--- src/rtl/proc_mem_io_if.sv ---
// Processor-side bus of the 9-bit machine:
// registered address, write data and strobe out, read data back.
interface proc_mem_io_if #(
  parameter int DATA_W = 9
);
  logic [8:0]        Addr;
  logic [DATA_W-1:0] DOUT;
  logic              W;
  logic [DATA_W-1:0] DIN;

  modport master (
    output Addr,
    output DOUT,
    output W,
    input  DIN
  );

  modport slave (
    input  Addr,
    input  DOUT,
    input  W,
    output DIN
  );
endinterface

--- src/rtl/proc_mem_io.sv ---
// Memory and I/O subsystem: RAM, LED register, reload timer
// with sticky expiry flag, and synchronised switch port.
module proc_mem_io #(
  parameter int DATA_W = 9,
  parameter int RAM_AW = 7
) (
  input  logic              Clock,
  input  logic              Resetn,
  proc_mem_io_if.slave      bus,
  input  logic [DATA_W-1:0] SW,
  output logic [DATA_W-1:0] LEDR,
  output logic              Tirq
);

  logic [DATA_W-1:0] mem [2**RAM_AW];

  logic [DATA_W-1:0] din_q, din_d;
  logic [DATA_W-1:0] led_q, led_d;
  logic [DATA_W-1:0] load_q, load_d;
  logic [DATA_W-1:0] cnt_q, cnt_d;
  logic              en_q, en_d;
  logic              exp_q, exp_d;
  logic [DATA_W-1:0] sw1_q, sw2_q;

  logic              hit_ram, hit_led;
  logic              hit_tmr, hit_sw;
  logic [1:0]        tsel;
  logic [RAM_AW-1:0] idx;
  logic              load_wr, ctrl_wr;
  logic [DATA_W-1:0] status;

  assign hit_ram = bus.Addr[8:7] == 2'b00;
  assign hit_led = bus.Addr[8:7] == 2'b01;
  assign hit_tmr = bus.Addr[8:7] == 2'b10;
  assign hit_sw  = bus.Addr[8:7] == 2'b11;
  assign tsel    = bus.Addr[1:0];
  assign idx     = bus.Addr[RAM_AW-1:0];

  assign load_wr = bus.W && hit_tmr
                && tsel == 2'b00;
  assign ctrl_wr = bus.W && hit_tmr
                && tsel == 2'b01;

  always_comb begin
    status            = '0;
    status[DATA_W-1]  = exp_q;
    status[0]         = en_q;
  end

  // Read mux samples pre-edge state, giving read-before-write
  always_comb begin
    din_d = '0;
    unique case (1'b1)
      hit_ram: din_d = mem[idx];
      hit_led: din_d = led_q;
      hit_tmr: begin
        unique case (tsel)
          2'b00:   din_d = load_q;
          2'b01:   din_d = status;
          2'b10:   din_d = cnt_q;
          default: din_d = '0;
        endcase
      end
      hit_sw:  din_d = sw2_q;
      default: din_d = '0;
    endcase
  end

  always_comb begin
    led_d = led_q;
    if (bus.W && hit_led)
      led_d = bus.DOUT;
  end

  // Expiry set is applied after the clear so it wins
  always_comb begin
    load_d = load_q;
    cnt_d  = cnt_q;
    en_d   = en_q;
    exp_d  = exp_q;
    if (ctrl_wr) begin
      en_d = bus.DOUT[0];
      if (bus.DOUT[DATA_W-1])
        exp_d = 1'b0;
    end
    if (load_wr) begin
      load_d = bus.DOUT;
      cnt_d  = bus.DOUT;
    end else if (en_q) begin
      if (cnt_q == '0) begin
        cnt_d = load_q;
        exp_d = 1'b1;
      end else begin
        cnt_d = cnt_q - DATA_W'(1);
      end
    end
  end

  always_ff @(posedge Clock) begin
    if (bus.W && hit_ram)
      mem[idx] <= bus.DOUT;
  end

  always_ff @(posedge Clock or negedge Resetn) begin
    if (!Resetn) begin
      din_q  <= '0;
      led_q  <= '0;
      load_q <= '0;
      cnt_q  <= '0;
      en_q   <= 1'b0;
      exp_q  <= 1'b0;
      sw1_q  <= '0;
      sw2_q  <= '0;
    end else begin
      din_q  <= din_d;
      led_q  <= led_d;
      load_q <= load_d;
      cnt_q  <= cnt_d;
      en_q   <= en_d;
      exp_q  <= exp_d;
      sw1_q  <= SW;
      sw2_q  <= sw1_q;
    end
  end

  assign bus.DIN = din_q;
  assign LEDR    = led_q;
  assign Tirq    = exp_q;

endmodule

--- src/flat_wrapper.sv ---
// flat-port wrapper written by rule: the top's interface ports become plain ports
module proc_mem_io_flat 
#(
  parameter int DATA_W = 9,
  parameter int RAM_AW = 7
)
  (Clock, Resetn, SW, LEDR, Tirq, bus_Addr, bus_DOUT, bus_W, bus_DIN);
  proc_mem_io_if #(.DATA_W(DATA_W)) bus_i ();
  input  logic Clock;
  input  logic Resetn;
  input  logic [DATA_W-1:0] SW;
  output logic [DATA_W-1:0] LEDR;
  output logic Tirq;
  input wire logic [$bits(bus_i.Addr)-1:0] bus_Addr;
  input wire logic [$bits(bus_i.DOUT)-1:0] bus_DOUT;
  input wire logic [$bits(bus_i.W)-1:0] bus_W;
  output wire logic [$bits(bus_i.DIN)-1:0] bus_DIN;
  assign bus_i.Addr = bus_Addr;
  assign bus_i.DOUT = bus_DOUT;
  assign bus_i.W = bus_W;
  assign bus_DIN = bus_i.DIN;
  proc_mem_io #(.DATA_W(DATA_W), .RAM_AW(RAM_AW)) u_core (.Clock(Clock), .Resetn(Resetn), .bus(bus_i), .SW(SW), .LEDR(LEDR), .Tirq(Tirq));
endmodule
--- config.mk ---
export PLATFORM = asap7
export DESIGN_NAME = proc_mem_io_flat
export DESIGN_NICKNAME = d
export VERILOG_FILES = /design/src/rtl/proc_mem_io_if.sv /design/src/rtl/proc_mem_io.sv /design/src/flat_wrapper.sv
export SDC_FILE = /design/constraint.sdc
export NUM_CORES = 1
export LEC_CHECK = 0
export BUFFER_PORTS_ARGS = -buffer_cell BUFx2_ASAP7_75t_R
export CORE_UTILIZATION = 55
export CORNER = BC
export CTS_BUF_LIST = BUFx16f_ASAP7_75t_R
export DETAILED_ROUTE_END_ITERATION = 8
export GPL_TIMING_DRIVEN = 0
export PLACE_DENSITY_LB_ADDON = 0.25
export SETUP_SLACK_MARGIN = 2.0
export SLEW_MARGIN = 25
export SYNTH_ARGS = -nofsm -noshare
export SYNTH_HDL_FRONTEND = slang
export SYNTH_SLANG_ARGS = --single-unit
--- constraint.sdc ---
# times in ps, capacitances in fF
create_clock -name Clock -period 340 [get_ports Clock]
set_clock_uncertainty 20 [all_clocks]
set_input_delay 85 -clock Clock [delete_from_list [all_inputs] [get_ports Clock]]
set_output_delay 85 -clock Clock [all_outputs]
set_load 2 [all_outputs]
# Word-level counts from Yosys, hierarchy flattened
# Memories as Yosys holds them, arrays and structs flattened.
# Cells that the tools add are included.
# classes
reduce_logical	9
addsub	1
n_eq_ne	5
mux	12
# op_table
operator	n
9-bit one-hot mux with 4 select lines	1
9-bit 2-to-1 mux	3
9-bit one-hot mux with 3 select lines	1
9-bit zero test	1
9-bit by 1-bit subtractor with 9-bit output (second input constant)	1
1-bit 2-to-1 mux	7
2-bit == test (second input constant)	3
1-bit logical AND	5
2-bit by 1-bit == test with 1-bit output (second input constant)	2
2-bit zero test	2
2-bit nonzero test	1
# word_totals
wordCells	36
n_memories	1
ramBits	1152
reg_bits	56
# memory_table
name	depth	width	read_ports	rd_clocked_by_memory_dff	write_ports	line	source
u_core.mem	128	9	1	0	1	proc_mem_io.sv:15	logic [DATA_W-1:0] mem [2**RAM_AW];

# Longest topological paths before layout
# Gate-level depths: netlist of the first run.
# depth
depth_word	7
depth_mapped	11

# Least setup slack after synthesis of the first run
# OpenSTA, ideal clock, no wires.
# synth_path
kind	input-to-reg
from	input port bus_Addr[2]
to	memory u_core.mem[4][2]
arrival_ps	272.7
slack_ps	32.3
cell_stages	9
required_time_ps	304.9
cell_sequence	BUFx3 -> BUFx2 -> AND4x1 -> BUFx3 -> INVx1 -> OR4x1 -> BUFx2 -> NAND2x1 -> OA21x2
# synth_lines
element	line	source
start: declaration	flat_wrapper.sv:14	input wire logic [$bits(bus_i.Addr)-1:0] bus_Addr;
end: declaration	proc_mem_io.sv:15	
# No word-level cell before the write port.

# Worst setup path after layout of the first run
# layout_path
from	input port bus_Addr[0]
to	register u_core.din_q[5] (netlist: u_core.bus.DIN[5])
# layout_between
elab_chain_len	3
word_cells_on_any_way	6
# layout_rtl
element	line	source
branches (longest 2 deep; another with memory 128 x 9 bit)	-	
9-bit one-hot mux with 4 select lines (*)	proc_mem_io.sv:53	unique case (1'b1)
named net u_core.din_d[5]	proc_mem_io.sv:17	logic [DATA_W-1:0] din_q, din_d;
end signal: assignment	proc_mem_io.sv:115	din_q <= din_d;
end: declaration	proc_mem_io.sv:17	
# Mark *: on every way through the listed nets, which the timed path passes.
# A chain may end at the register's enable or synchronous reset.

==> results of run 1 <==
## cell type report
class	instances	area [um^2]	share of cell area (%)
buffer	652	51.9	6.02
clock buffer	62	19.9	2.31
clock inverter	47	3.08	0.357
inverter	442	19.4	2.25
multi-input combinational	4026	392	45.6
sequential	1208	357	41.5
tap	356	10.4	1.21
tie	56	2.45	0.284
timing repair buffer	65	4.74	0.550
## flip-flops by register name, indices dropped and copies added (netlist names)
| name | count |
|---|---|
| u_core.load_q | 9 |
| u_core.Tirq | 1 |
| u_core.cnt_q | 9 |
| u_core.LEDR | 9 |
| u_core.mem | 1152 |
| u_core.sw2_q | 9 |
| u_core.bus.DIN | 9 |
| u_core.sw1_q | 9 |
| u_core.en_q | 1 |
## through the flow
stage	setup WS [ps]	hold slack, ps	utilization [%]	TNS [ps]	std cells
3_5_place_dp	-64.5	11.4	56.6	-29087	6778
5_1_grt	6.15	10.5	58.3	0	6914
6_report	-2.35	10.8	58.3	-2.35	6914
2_1_floorplan	32.3	10.8	-	0	6384
3_3_place_gp	-65.5	11.3	56.6	-28295	6778
4_1_cts	18.9	2.35	58.3	0	6914
## power breakdown
group	internal, mW	switching [mW]	total, mW
sequential	5.78	0.265	6.04
combinational	0.821	1.01	1.83
clock	1.73	1.99	3.71
## worst max-delay path by stage
stage,from,endpoint,slack (ps)
after floorplan,bus_Addr[2],u_core.mem[4][2],32
final,bus_Addr[0],u_core.bus.DIN[5],-2
after detailed placement,bus_Addr[0],u_core.bus.DIN[5],-64
after CTS,bus_Addr[0],u_core.bus.DIN[5],19
after global placement,bus_Addr[0],u_core.bus.DIN[5],-66
after global routing,bus_Addr[0],u_core.bus.DIN[5],6
## layout by cell type, fill, tap and decap left out, types with 21 or more instances in the layout
cell	n
BUFx16f_ASAP7_75t_R	62
TIEHIx1_ASAP7_75t_R	56
AND3x1_ASAP7_75t_R	151
AND4x1_ASAP7_75t_R	21
INVx1_ASAP7_75t_R	457
DFFASRHQNx1_ASAP7_75t_R	56
OAI22x1_ASAP7_75t_R	58
NOR2x1_ASAP7_75t_R	1207
BUFx3_ASAP7_75t_R	118
DFFHQNx1_ASAP7_75t_R	1152
OR2x2_ASAP7_75t_R	82
AO22x1_ASAP7_75t_R	32
OA31x2_ASAP7_75t_R	36
BUFx2_ASAP7_75t_R	566
AOI21x1_ASAP7_75t_R	56
AND2x2_ASAP7_75t_R	66
OR3x1_ASAP7_75t_R	141
OA21x2_ASAP7_75t_R	47
AO31x2_ASAP7_75t_R	25
NAND2x1_ASAP7_75t_R	320
OA211x2_ASAP7_75t_R	291
AO222x2_ASAP7_75t_R	70
BUFx6f_ASAP7_75t_R	21
OA33x2_ASAP7_75t_R	74
AO21x1_ASAP7_75t_R	1181
OAI21x1_ASAP7_75t_R	113
## layer usage
layer,vias to the layer above,GRT usage (%)
M7,-,0.0935
M6,15,0.511
M5,177,8.36
M4,1248,12.8
M3,7603,40.0
M2,35114,44.3
M1,21553,-
## cell families (layout without fill, tap and decap cells)
kind of cell,Yosys count,in the layout,synth area share (%)
flip-flops,1208,1208,43.5
buffers and inverters,1094,1268,8.69
other,1,56,0.00533
AND/OR/NAND/NOR,2013,2013,21.6
XOR/XNOR,1,1,0.0195
AO/OA/AOI/OAI,2012,2012,26.2
## critical path, delay by kind of cell
family	cells	cell delay (ps)
compound gates	4	124
simple gates	1	36
buf+inv	5	129
==> impl_results.rst, run 1 <==
.. list-table::
   :header-rows: 1

   * - Metric
     - Value
   * - Outcome
     - finished with violations
   * - Violations in the final reports
     - negative setup slack
   * - Startpoint Class
     - input pin
   * - Highest ir drop seen on vdd
     - 6.70 mV
   * - Critical Path RT
     - slightly below 400 ps
   * - Commonest register cell after synthesis
     - DFFHQNx1_ASAP7_75t_R
   * - Most frequently used cell type in the post-synthesis netlist
     - NOR2x1_ASAP7_75t_R
   * - Finished layout cell area
     - around 860 um^2
   * - Cell variety after synth
     - 39
   * - Core footprint
     - 1480 um^2
   * - Path type of the worst min-delay path
     - flop to flop
   * - Die width
     - 40.6 um
   * - DP HPWL
     - around 22000 um
   * - Highest Signal Layer
     - M7
   * - Number of standard-cell rows in the floorplan
     - 142
   * - # fillers
     - slightly below 8000
   * - Total setup violations reported at the end of the flow
     - 1
   * - Setup ws final
     - -2.35 ps
   * - Clock tree from TritonCTS
     - built
   * - Quantity of I/O buffers inserted on ports
     - 38
   * - Area growth, synth to finish
     - 4.93%
   * - Kind of end point of the critical path
     - flop
   * - Largest buffer count on any clock path
     - 3
   * - Pwr Density
     - 13400 nW/um^2
   * - Seq/Total Area, Yosys
     - 43.5%
   * - Number of inserted diodes
     - 0
   * - Post-Synthesis Cells
     - 6329
   * - Top cell type's share of synthesized area
     - 40.9%
   * - Number of warnings issued by yosys
     - 1
   * - I/O pin count
     - 49
   * - Remaining antenna violation count after routing
     - 0
   * - Root buffer cell
     - BUFx16f_ASAP7_75t_R
   * - Routed M2 length
     - 8770 um
   * - Number of buffers inserted during clock tree synthesis
     - 59
   * - Vert. Die Dim
     - 40.6 um
   * - Largest stage delay, worst path
     - roughly 43 ps
   * - Hold path cells
     - 1
   * - Beginning of the worst register-to-register path
     - u_core.cnt_q[0]
   * - Number of global-route vias before repair
     - roughly 53000
   * - Drt first pass iters
     - 5
   * - Leading cell types by count after synthesis
     - NOR2x1_ASAP7_75t_R (1207), AO21x1_ASAP7_75t_R (1181), DFFHQNx1_ASAP7_75t_R (1152)
   * - Cell type of the slowest stage on the worst timing path
     - OA211x2_ASAP7_75t_R
   * - Initial standard-cell utilization of the core
     - 55.5%
   * - Hold Vio Cnt, Final
     - 0
   * - First-pass GRT wire length
     - ~40000 um
   * - Transition time at the pin with the least slew margin
     - about 210 ps
   * - DR WL M4
     - between 6000 and 7000 um
   * - Die footprint
     - 1650 um^2
   * - Global placement routability congestion
     - 0.743
   * - Latest clock arrival within the worst-skew pair
     - 79 ps
   * - Routed vias
     - 65710
   * - Most area-hungry cell type in the Yosys netlist
     - DFFHQNx1_ASAP7_75t_R
   * - Critical path, cell by cell
     - BUFx2 -> INVx2 -> BUFx3 -> BUFx2 -> BUFx2 -> OA211x2 -> OA33x2 -> OA31x2 -> OR4x1 -> AO221x1
   * - FFs w/ async S/R, synth
     - roughly 4.6%
   * - Fmax
     - approximately 2.9 GHz
   * - FF+latch count, synth
     - 1208
   * - Capture endpoint of the worst hold path
     - u_core.sw2_q[5]
   * - Start-to-end type of the worst setup path
     - input pin to flop
   * - Worst path most repeated cell
     - BUFx2_ASAP7_75t_R
   * - Final routed wirelength across all metal layers
     - 30700 um
   * - Maximum fanout count along the critical path
     - 10
   * - Number of buffers added to fix hold violations after cts
     - 27
   * - Final count of pins violating max slew
     - 0
   * - Depth of the worst register-to-register path
     - 8
   * - Final routed wire length divided by cell count
     - ~4.4 um
   * - Max Cap Viol
     - 0
   * - Via density per instance
     - 9.50
   * - 1st-iter DRT viols
     - 2283
   * - Clock input transition at the sequential cells of the worst setup and hold paths
     - about 16 ps
   * - Pin count of the biggest net entering global routing
     - 57
   * - Rel. slew slack
     - 35.8%
   * - M3 wirelength from detailed routing
     - approximately 13000 um
   * - Slack of the worst reg-to-reg path
     - 78 ps
   * - Top area cells in the synthesized netlist
     - DFFHQNx1_ASAP7_75t_R (41%), NOR2x1_ASAP7_75t_R (13%), AO21x1_ASAP7_75t_R (13%), BUFx2_ASAP7_75t_R (4.4%), OA211x2_ASAP7_75t_R (4.1%)
   * - Number of levels in the clock H-tree
     - 2
   * - Post_cts resized
     - 0
   * - Layout cell share with drive strength beyond 1
     - 23.0%
   * - Critical Path AT
     - about 400 ps
   * - Number of sinks handled by clock tree synthesis
     - about 1200
   * - Leakage
     - 534 nW
   * - Post-CTS Setup Bufs
     - 0
   * - Beginning of the worst hold path
     - u_core.sw1_q[5]
   * - Final nets
     - 6540
   * - Final period demand of the worst path
     - roughly 340 ps
   * - Tot Pwr
     - 11.6 mW
   * - Period utilisation layout
     - 101%
   * - Cell area after synthesis
     - 821 um^2
   * - Syn avg cell area
     - 0.130 um^2
   * - Global-route usage over all layers
     - 21.4%
   * - Placed inst area
     - 837 um^2
   * - Final routed DRC violation total
     - 0
   * - RSZ-0062 raised after global routing
     - no
   * - Gr ovfl total
     - 0
   * - Reg2Reg Capture Point
     - u_core.cnt_q[6]
(Power assumes the default switching activity.)
==> inputs of run 2 (changes only) <==
--- a/config.mk
+++ b/config.mk
@@ -11,7 +11,7 @@
 export CTS_BUF_LIST = BUFx16f_ASAP7_75t_R
 export DETAILED_ROUTE_END_ITERATION = 8
 export GPL_TIMING_DRIVEN = 0
-export PLACE_DENSITY_LB_ADDON = 0.25
+export PLACE_DENSITY = 0.7
 export SETUP_SLACK_MARGIN = 2.0
 export SLEW_MARGIN = 25
 export SYNTH_ARGS = -nofsm -noshare
==> impl_results.rst, run 2 (synthesized netlist as in run 1, its figures left out) <==
.. list-table::
   :header-rows: 1

   * - Metric
     - Value
   * - 1st-iter DRT viols
     - roughly 2200
   * - # fillers
     - 7784
   * - Drt first pass iters
     - 6
   * - Period utilisation layout
     - 103%
   * - Number of levels in the clock H-tree
     - 3
   * - Final routed wirelength across all metal layers
     - 31500 um
   * - Share of power burned in combinational logic
     - 15.4%
   * - Highest ir drop seen on vdd
     - 6.12 mV
   * - Root buffer cell
     - BUFx16f_ASAP7_75t_R
   * - Transition time at the pin with the least slew margin
     - 189 ps
   * - Final period demand of the worst path
     - 351 ps
   * - Critical Path RT
     - 384 ps
   * - RSZ-0062 raised after global routing
     - no
   * - Tot Pwr
     - 11.9 mW
   * - Global placement routability congestion
     - 0.733
   * - Quantity of I/O buffers inserted on ports
     - 38
   * - Max FFs per register
     - 1152
   * - Die footprint
     - 1650 um^2
   * - Leakage
     - 536 nW
   * - Remaining antenna violation count after routing
     - 0
   * - First-pass GRT wire length
     - 40900 um
   * - Final count of pins violating max slew
     - 0
   * - Post-CTS Setup Bufs
     - 0
   * - Setup ws final
     - -10.8 ps
   * - Hold Vio Cnt, Final
     - 0
   * - Most common cell after layout, fill and taps aside
     - NOR2x1_ASAP7_75t_R
   * - Area growth, synth to finish
     - 5.28%
   * - Max Cap Viol
     - 0
   * - Part of the total power dissipated in sequential elements
     - between 50% and 60%
   * - Pwr Density
     - approximately 14000 nW/um^2
   * - Critical Path AT
     - 395 ps
   * - Register with the most flip-flops
     - u_core.mem
   * - Layout cell share with drive strength beyond 1
     - approximately 23%
   * - Slack of the worst reg-to-reg path
     - between 80 and 90 ps
   * - Global-route usage over all layers
     - 21.9%
   * - Number of standard-cell rows in the floorplan
     - 142
   * - Placed inst area
     - 837 um^2
   * - Post-route insts no fill
     - 6909
   * - Maximum fanout count along the critical path
     - 10
   * - Total placed cells including tap cells
     - 6778
   * - Depth of the worst register-to-register path
     - 7
   * - Latest clock arrival within the worst-skew pair
     - 76 ps
   * - Violations in the final reports
     - negative setup slack
   * - Number of global-route vias before repair
     - 52243
   * - Clock tree from TritonCTS
     - built
   * - Power Internal
     - 8.58 mW
   * - Start-to-end type of the worst setup path
     - input pin to flop
   * - Startpoint Class
     - input pin
   * - Largest buffer count on any clock path
     - 3
   * - Final routed wire length divided by cell count
     - 4.57 um
   * - Number of buffers inserted during clock tree synthesis
     - 66
   * - Most frequent cells in the layout
     - NOR2x1_ASAP7_75t_R (1207), AO21x1_ASAP7_75t_R (1181), DFFHQNx1_ASAP7_75t_R (1152), BUFx2_ASAP7_75t_R (556), INVx1_ASAP7_75t_R (451)
   * - Die width
     - 40.6 um
   * - Clock input transition at the sequential cells of the worst setup and hold paths
     - 14 ps
   * - Outcome
     - finished with violations
   * - Final nets
     - 6538
   * - Hold path cells
     - 1
   * - Core footprint
     - 1480 um^2
   * - Fmax
     - 2.85 GHz
   * - Kind of end point of the critical path
     - flop
   * - Rel. slew slack
     - 41.1%
   * - Total setup violations reported at the end of the flow
     - 6
   * - Path type of the worst min-delay path
     - flop to flop
   * - Initial standard-cell utilization of the core
     - 55.5%
   * - DP HPWL
     - 22100 um
   * - Number of inserted diodes
     - 0
   * - Pin count of the biggest net entering global routing
     - 57
   * - Net Sw Frac
     - 27.9%
   * - Vert. Die Dim
     - 40.6 um
   * - Via density per instance
     - 9.59
   * - Net switching power
     - 3.32 mW
   * - Portion of total power attributed to the clock network
     - 33.8%
   * - I/O pin count
     - 49
   * - Routed vias
     - between 60000 and 70000
   * - Number of sinks handled by clock tree synthesis
     - 1208
   * - Gr ovfl total
     - 0
   * - Final routed DRC violation total
     - 0
   * - Sum of negative setup slack
     - -27.2 ps
   * - Finished layout cell area
     - ~860 um^2
[run 2: cell count changes in the layout (fill, tap and decap cells not counted), sizes merged]
cell | before | now
INV | 488 | 480
CKINVDC | 1 | 3
BUF | 779 | 780
[run 2: worst max-delay path: stages]
cell	delay, ps
BUFx2_ASAP7_75t_R	18
INVx2_ASAP7_75t_R	11
BUFx3_ASAP7_75t_R	23
BUFx2_ASAP7_75t_R	37
BUFx2_ASAP7_75t_R	39
OA211x2_ASAP7_75t_R	43
OA33x2_ASAP7_75t_R	32
OA31x2_ASAP7_75t_R	23
OR4x1_ASAP7_75t_R	38
AO221x1_ASAP7_75t_R	27
[run 2: final cells by class]
type / instances / area (um^2) / area share [%]
buffer: 652 / 51.9 / 6.01
clock buffer: 72 / 23.1 / 2.67
clock inverter: 41 / 3.38 / 0.391
inverter: 442 / 19.4 / 2.25
multi-input combinational: 4026 / 392 / 45.4
sequential: 1208 / 357 / 41.3
tap: 356 / 10.4 / 1.20
tie: 56 / 2.45 / 0.283
timing repair buffer: 56 / 4.08 / 0.472
[run 2: timing repair]
item,in CTS,in global routing
endpoints found under the hold margin,9,0
resized for setup,0,1
endpoints found under the setup margin,0,1
hold buffers,18,0
[run 2: final timing paths]
kind / to / startpoint
setup / recovery: u_core.bus.DIN[5] / bus_Addr[0]
hold / removal: u_core.sw2_q[1] / u_core.sw1_q[1]
setup reg to reg: u_core.cnt_q[5] / u_core.cnt_q[0]
hold reg to reg: u_core.sw2_q[1] / u_core.sw1_q[1]
max in group asynchronous: u_core.load_q[2] / Resetn
min in group asynchronous: u_core.sw1_q[4] / Resetn
[run 2: power groups by stage]
stage | Combinational, mW | Sequential, mW | Clock [mW]
floorplan | 1.36 | 6.20 | 0
global placement | 1.75 | 6.23 | 0
detailed placement | 1.76 | 6.23 | 0
CTS | 1.77 | 6.05 | 3.96
global route | 1.84 | 6.06 | 4.10
finish | 1.84 | 6.04 | 4.02
[run 2: metal layers]
metal  vias up  track usage, %  wire, um
M7           -          0.0434        13
M6           4               0       148
M5         125            8.45      2010
M4        1175            13.0      6030
M3        7429            41.7     14000
M2       35967            45.4      9320
M1       21546               -         -
[run 2: through the flow]
stage | hold slack [ps] | utilization, % | setup WS, ps
finish | 8.78 | 58.5 | -10.8
global route | 8.52 | 58.5 | 2.28
CTS | 1.91 | 58.5 | 14.9
detailed placement | 11.2 | 56.6 | -65.7
global placement | 11.2 | 56.6 | -68.1
floorplan | 10.8 | - | 32.3
==> inputs of run 3 (changes only) <==
==> constraint.sdc (replaced) <==
# times in ps, capacitances in fF
create_clock -name Clock -period 340 [get_ports Clock]
set_clock_uncertainty 20 [all_clocks]
set_input_delay 34 -clock Clock [delete_from_list [all_inputs] [get_ports Clock]]
set_output_delay 34 -clock Clock [all_outputs]
set_load 2 [all_outputs]
==> impl_results.rst, run 3 (synthesized netlist as in run 1, its figures left out) <==
.. list-table::
   :header-rows: 1

   * - Metric
     - Value
   * - Dominant delay contributor by cell family on the critical path
     - buffers and inverters
   * - Worst path most repeated cell
     - BUFx2_ASAP7_75t_R
   * - Max FFs per register
     - around 1200
   * - Final count of pins violating max slew
     - 0
   * - Global placement routability congestion
     - approximately 0.73
   * - Root buffer cell
     - BUFx16f_ASAP7_75t_R
   * - Register with the most flip-flops
     - u_core.mem
   * - Final period demand of the worst path
     - 302 ps
   * - Net Sw Frac
     - 27.9%
   * - Largest buffer count on any clock path
     - 3
   * - Maximum fanout count along the critical path
     - 10
   * - Finished layout cell area
     - 872 um^2
   * - Number of buffers inserted during clock tree synthesis
     - 66
   * - 1st-iter DRT viols
     - between 2000 and 2500
   * - Part of the total power dissipated in sequential elements
     - 50.6%
   * - Number of levels in the clock H-tree
     - 3
   * - I/O pin count
     - just under 50
   * - Final routed wirelength across all metal layers
     - about 32000 um
   * - Leakage
     - between 500 and 600 nW
   * - Initial standard-cell utilization of the core
     - 55.5%
   * - Number of inserted diodes
     - 0
   * - Setup ws final
     - roughly 38 ps
   * - Clock input transition at the sequential cells of the worst setup and hold paths
     - 14 ps
   * - Quantity of I/O buffers inserted on ports
     - 38
   * - Tot Pwr
     - 11.9 mW
   * - Number of sinks handled by clock tree synthesis
     - 1208
   * - Rel. slew slack
     - 37.5%
   * - Pwr Density
     - 13700 nW/um^2
   * - Latest clock arrival within the worst-skew pair
     - 76 ps
   * - Power Internal
     - 8.61 mW
   * - Pin count of the biggest net entering global routing
     - between 50 and 60
   * - # fillers
     - roughly 8000
   * - Layout cell share with drive strength beyond 1
     - 24.2%
   * - M4 layer usage reported by global route
     - 12.8%
   * - M2 Usage GRT
     - 45.9%
   * - Net switching power
     - around 3.3 mW
   * - Share of power burned in combinational logic
     - 15.7%
   * - Depth of the worst register-to-register path
     - 8
   * - Remaining antenna violation count after routing
     - 0
   * - Routed vias
     - 66803
   * - Total setup violations reported at the end of the flow
     - 0
   * - First-pass GRT wire length
     - 41300 um
   * - Core footprint
     - ~1500 um^2
   * - RSZ-0062 raised after global routing
     - no
   * - Via density per instance
     - 9.52
   * - Final routed DRC violation total
     - 0
   * - Most utilized layer in the global route result
     - M2
   * - Path type of the worst min-delay path
     - input pin to async pin
   * - Period utilisation layout
     - 88.7%
   * - Final nets
     - approximately 6600
   * - Drt first pass iters
     - 5
   * - Cell type of the slowest stage on the worst timing path
     - OA211x2_ASAP7_75t_R
   * - Startpoint Class
     - input pin
   * - Most common cell after layout, fill and taps aside
     - NOR2x1_ASAP7_75t_R
   * - Start-to-end type of the worst setup path
     - input pin to flop
   * - Total placed cells including tap cells
     - 6778
   * - Die width
     - between 40 and 50 um
   * - Number of standard-cell rows in the floorplan
     - 142
   * - Routing usage on M3
     - 42.1%
   * - Final routed wire length divided by cell count
     - 4.53 um
   * - Clock tree from TritonCTS
     - built
   * - Vert. Die Dim
     - 40.6 um
   * - Sum of buffers and inverters on the critical path
     - 5
   * - Slack of the worst reg-to-reg path
     - 81 ps
   * - Critical Path RT
     - roughly 390 ps
   * - Global-route usage over all layers
     - 22.1%
   * - DP HPWL
     - 22100 um
   * - Sum of negative setup slack
     - 0 ps
   * - Fmax
     - 3.31 GHz
   * - Placed inst area
     - approximately 840 um^2
   * - Number of global-route vias before repair
     - 52883
   * - Die footprint
     - 1650 um^2
   * - Highest ir drop seen on vdd
     - 6.15 mV
   * - Critical Path AT
     - around 350 ps
   * - Hold Vio Cnt, Final
     - 0
   * - Area growth, synth to finish
     - 6.21%
   * - Most frequent cells in the layout
     - NOR2x1_ASAP7_75t_R (1207), AO21x1_ASAP7_75t_R (1181), DFFHQNx1_ASAP7_75t_R (1152), BUFx2_ASAP7_75t_R (662), INVx1_ASAP7_75t_R (451)
   * - Worst-case setup slack after placement
     - -14.7 ps
   * - Post-CTS Setup Bufs
     - 0
   * - Kind of end point of the critical path
     - flop
   * - Transition time at the pin with the least slew margin
     - 200 ps
   * - Largest stage delay, worst path
     - 43 ps
   * - Portion of total power attributed to the clock network
     - 33.7%
   * - Critical path, cell by cell
     - BUFx2 -> INVx2 -> BUFx3 -> BUFx2 -> BUFx2 -> OA211x2 -> OA33x2 -> OA31x2 -> OR4x1 -> AO221x1
   * - Reg2Reg Capture Point
     - u_core.cnt_q[1]
   * - Outcome
     - complete, no violations
   * - Beginning of the worst register-to-register path
     - u_core.cnt_q[0]
   * - Post-route insts no fill
     - approximately 7000
   * - Max Cap Viol
     - 0
   * - Gr ovfl total
     - 0
[run 3: cell types whose count changed in the layout (fill, tap and decap cells not counted), sizes merged]
cell / previous run / this run
BUF: 780 / 885
[run 3: what timing repair did]
item	in CTS	in global routing
hold endpoints to repair	419	0
hold buffers	123	0
gates resized for setup	0	0
[run 3: how the worst max path moves through the flow]
stage / from / to / cells after the start / slack, ps
floorplan: bus_Addr[2] / u_core.mem[4][2] / 9 / 83
global placement: bus_Addr[0] / u_core.bus.DIN[5] / 10 / -17
detailed placement: bus_Addr[0] / u_core.bus.DIN[5] / 10 / -15
CTS: bus_Addr[0] / u_core.bus.DIN[5] / 10 / 66
global route: bus_Addr[4] / u_core.bus.DIN[0] / 9 / 52
finish: bus_Addr[0] / u_core.bus.DIN[5] / 10 / 38
[run 3: routing by layer]
layer / wire [um] / part of all wire [%] / vias up
M1: - / - / 21756
M2: 9320 / 29 / 36284
M3: 14100 / 44 / 7482
M4: 6150 / 19 / 1148
M5: 2040 / 6.4 / 127
M6: 143 / 0.45 / 6
M7: 12 / 0.038 / -
[run 3: power groups by stage]
stage | clock [mW] | combinational [mW] | sequential [mW]
floorplan | 0 | 1.36 | 6.20
global placement | 0 | 1.75 | 6.23
detailed placement | 0 | 1.76 | 6.23
CTS | 3.96 | 1.81 | 6.05
global route | 4.10 | 1.88 | 6.06
finish | 4.02 | 1.87 | 6.05
[run 3: metrics by stage]
step	hold WS (ps)	util, %
floorplan	-2.90	-
global placement	11.2	56.6
detailed placement	11.2	56.6
CTS	0.147	59.0
global route	9.17	59.0
finish	7.63	59.0
[run 3: layout make-up]
type	instances	area, um^2	area share, %
multi-input combinational	4026	392	45.0
tie	56	2.45	0.281
clock buffer	72	23.1	2.65
timing repair buffer	161	11.7	1.35
sequential	1208	357	41.0
tap	356	10.4	1.19
inverter	442	19.4	2.23
clock inverter	41	3.38	0.388
buffer	652	51.9	5.95
[run 3: worst register-to-register path, stage by stage, from the launching register on]
cell and delay (ps):
DFFASRHQNx1_ASAP7_75t_R 59, AND5x1_ASAP7_75t_R 43, AND3x1_ASAP7_75t_R 32, AND3x1_ASAP7_75t_R 20, BUFx2_ASAP7_75t_R 23, AO21x1_ASAP7_75t_R 17, OA211x2_ASAP7_75t_R 20, AOI21x1_ASAP7_75t_R 6
BUFx2_ASAP7_75t_R 14
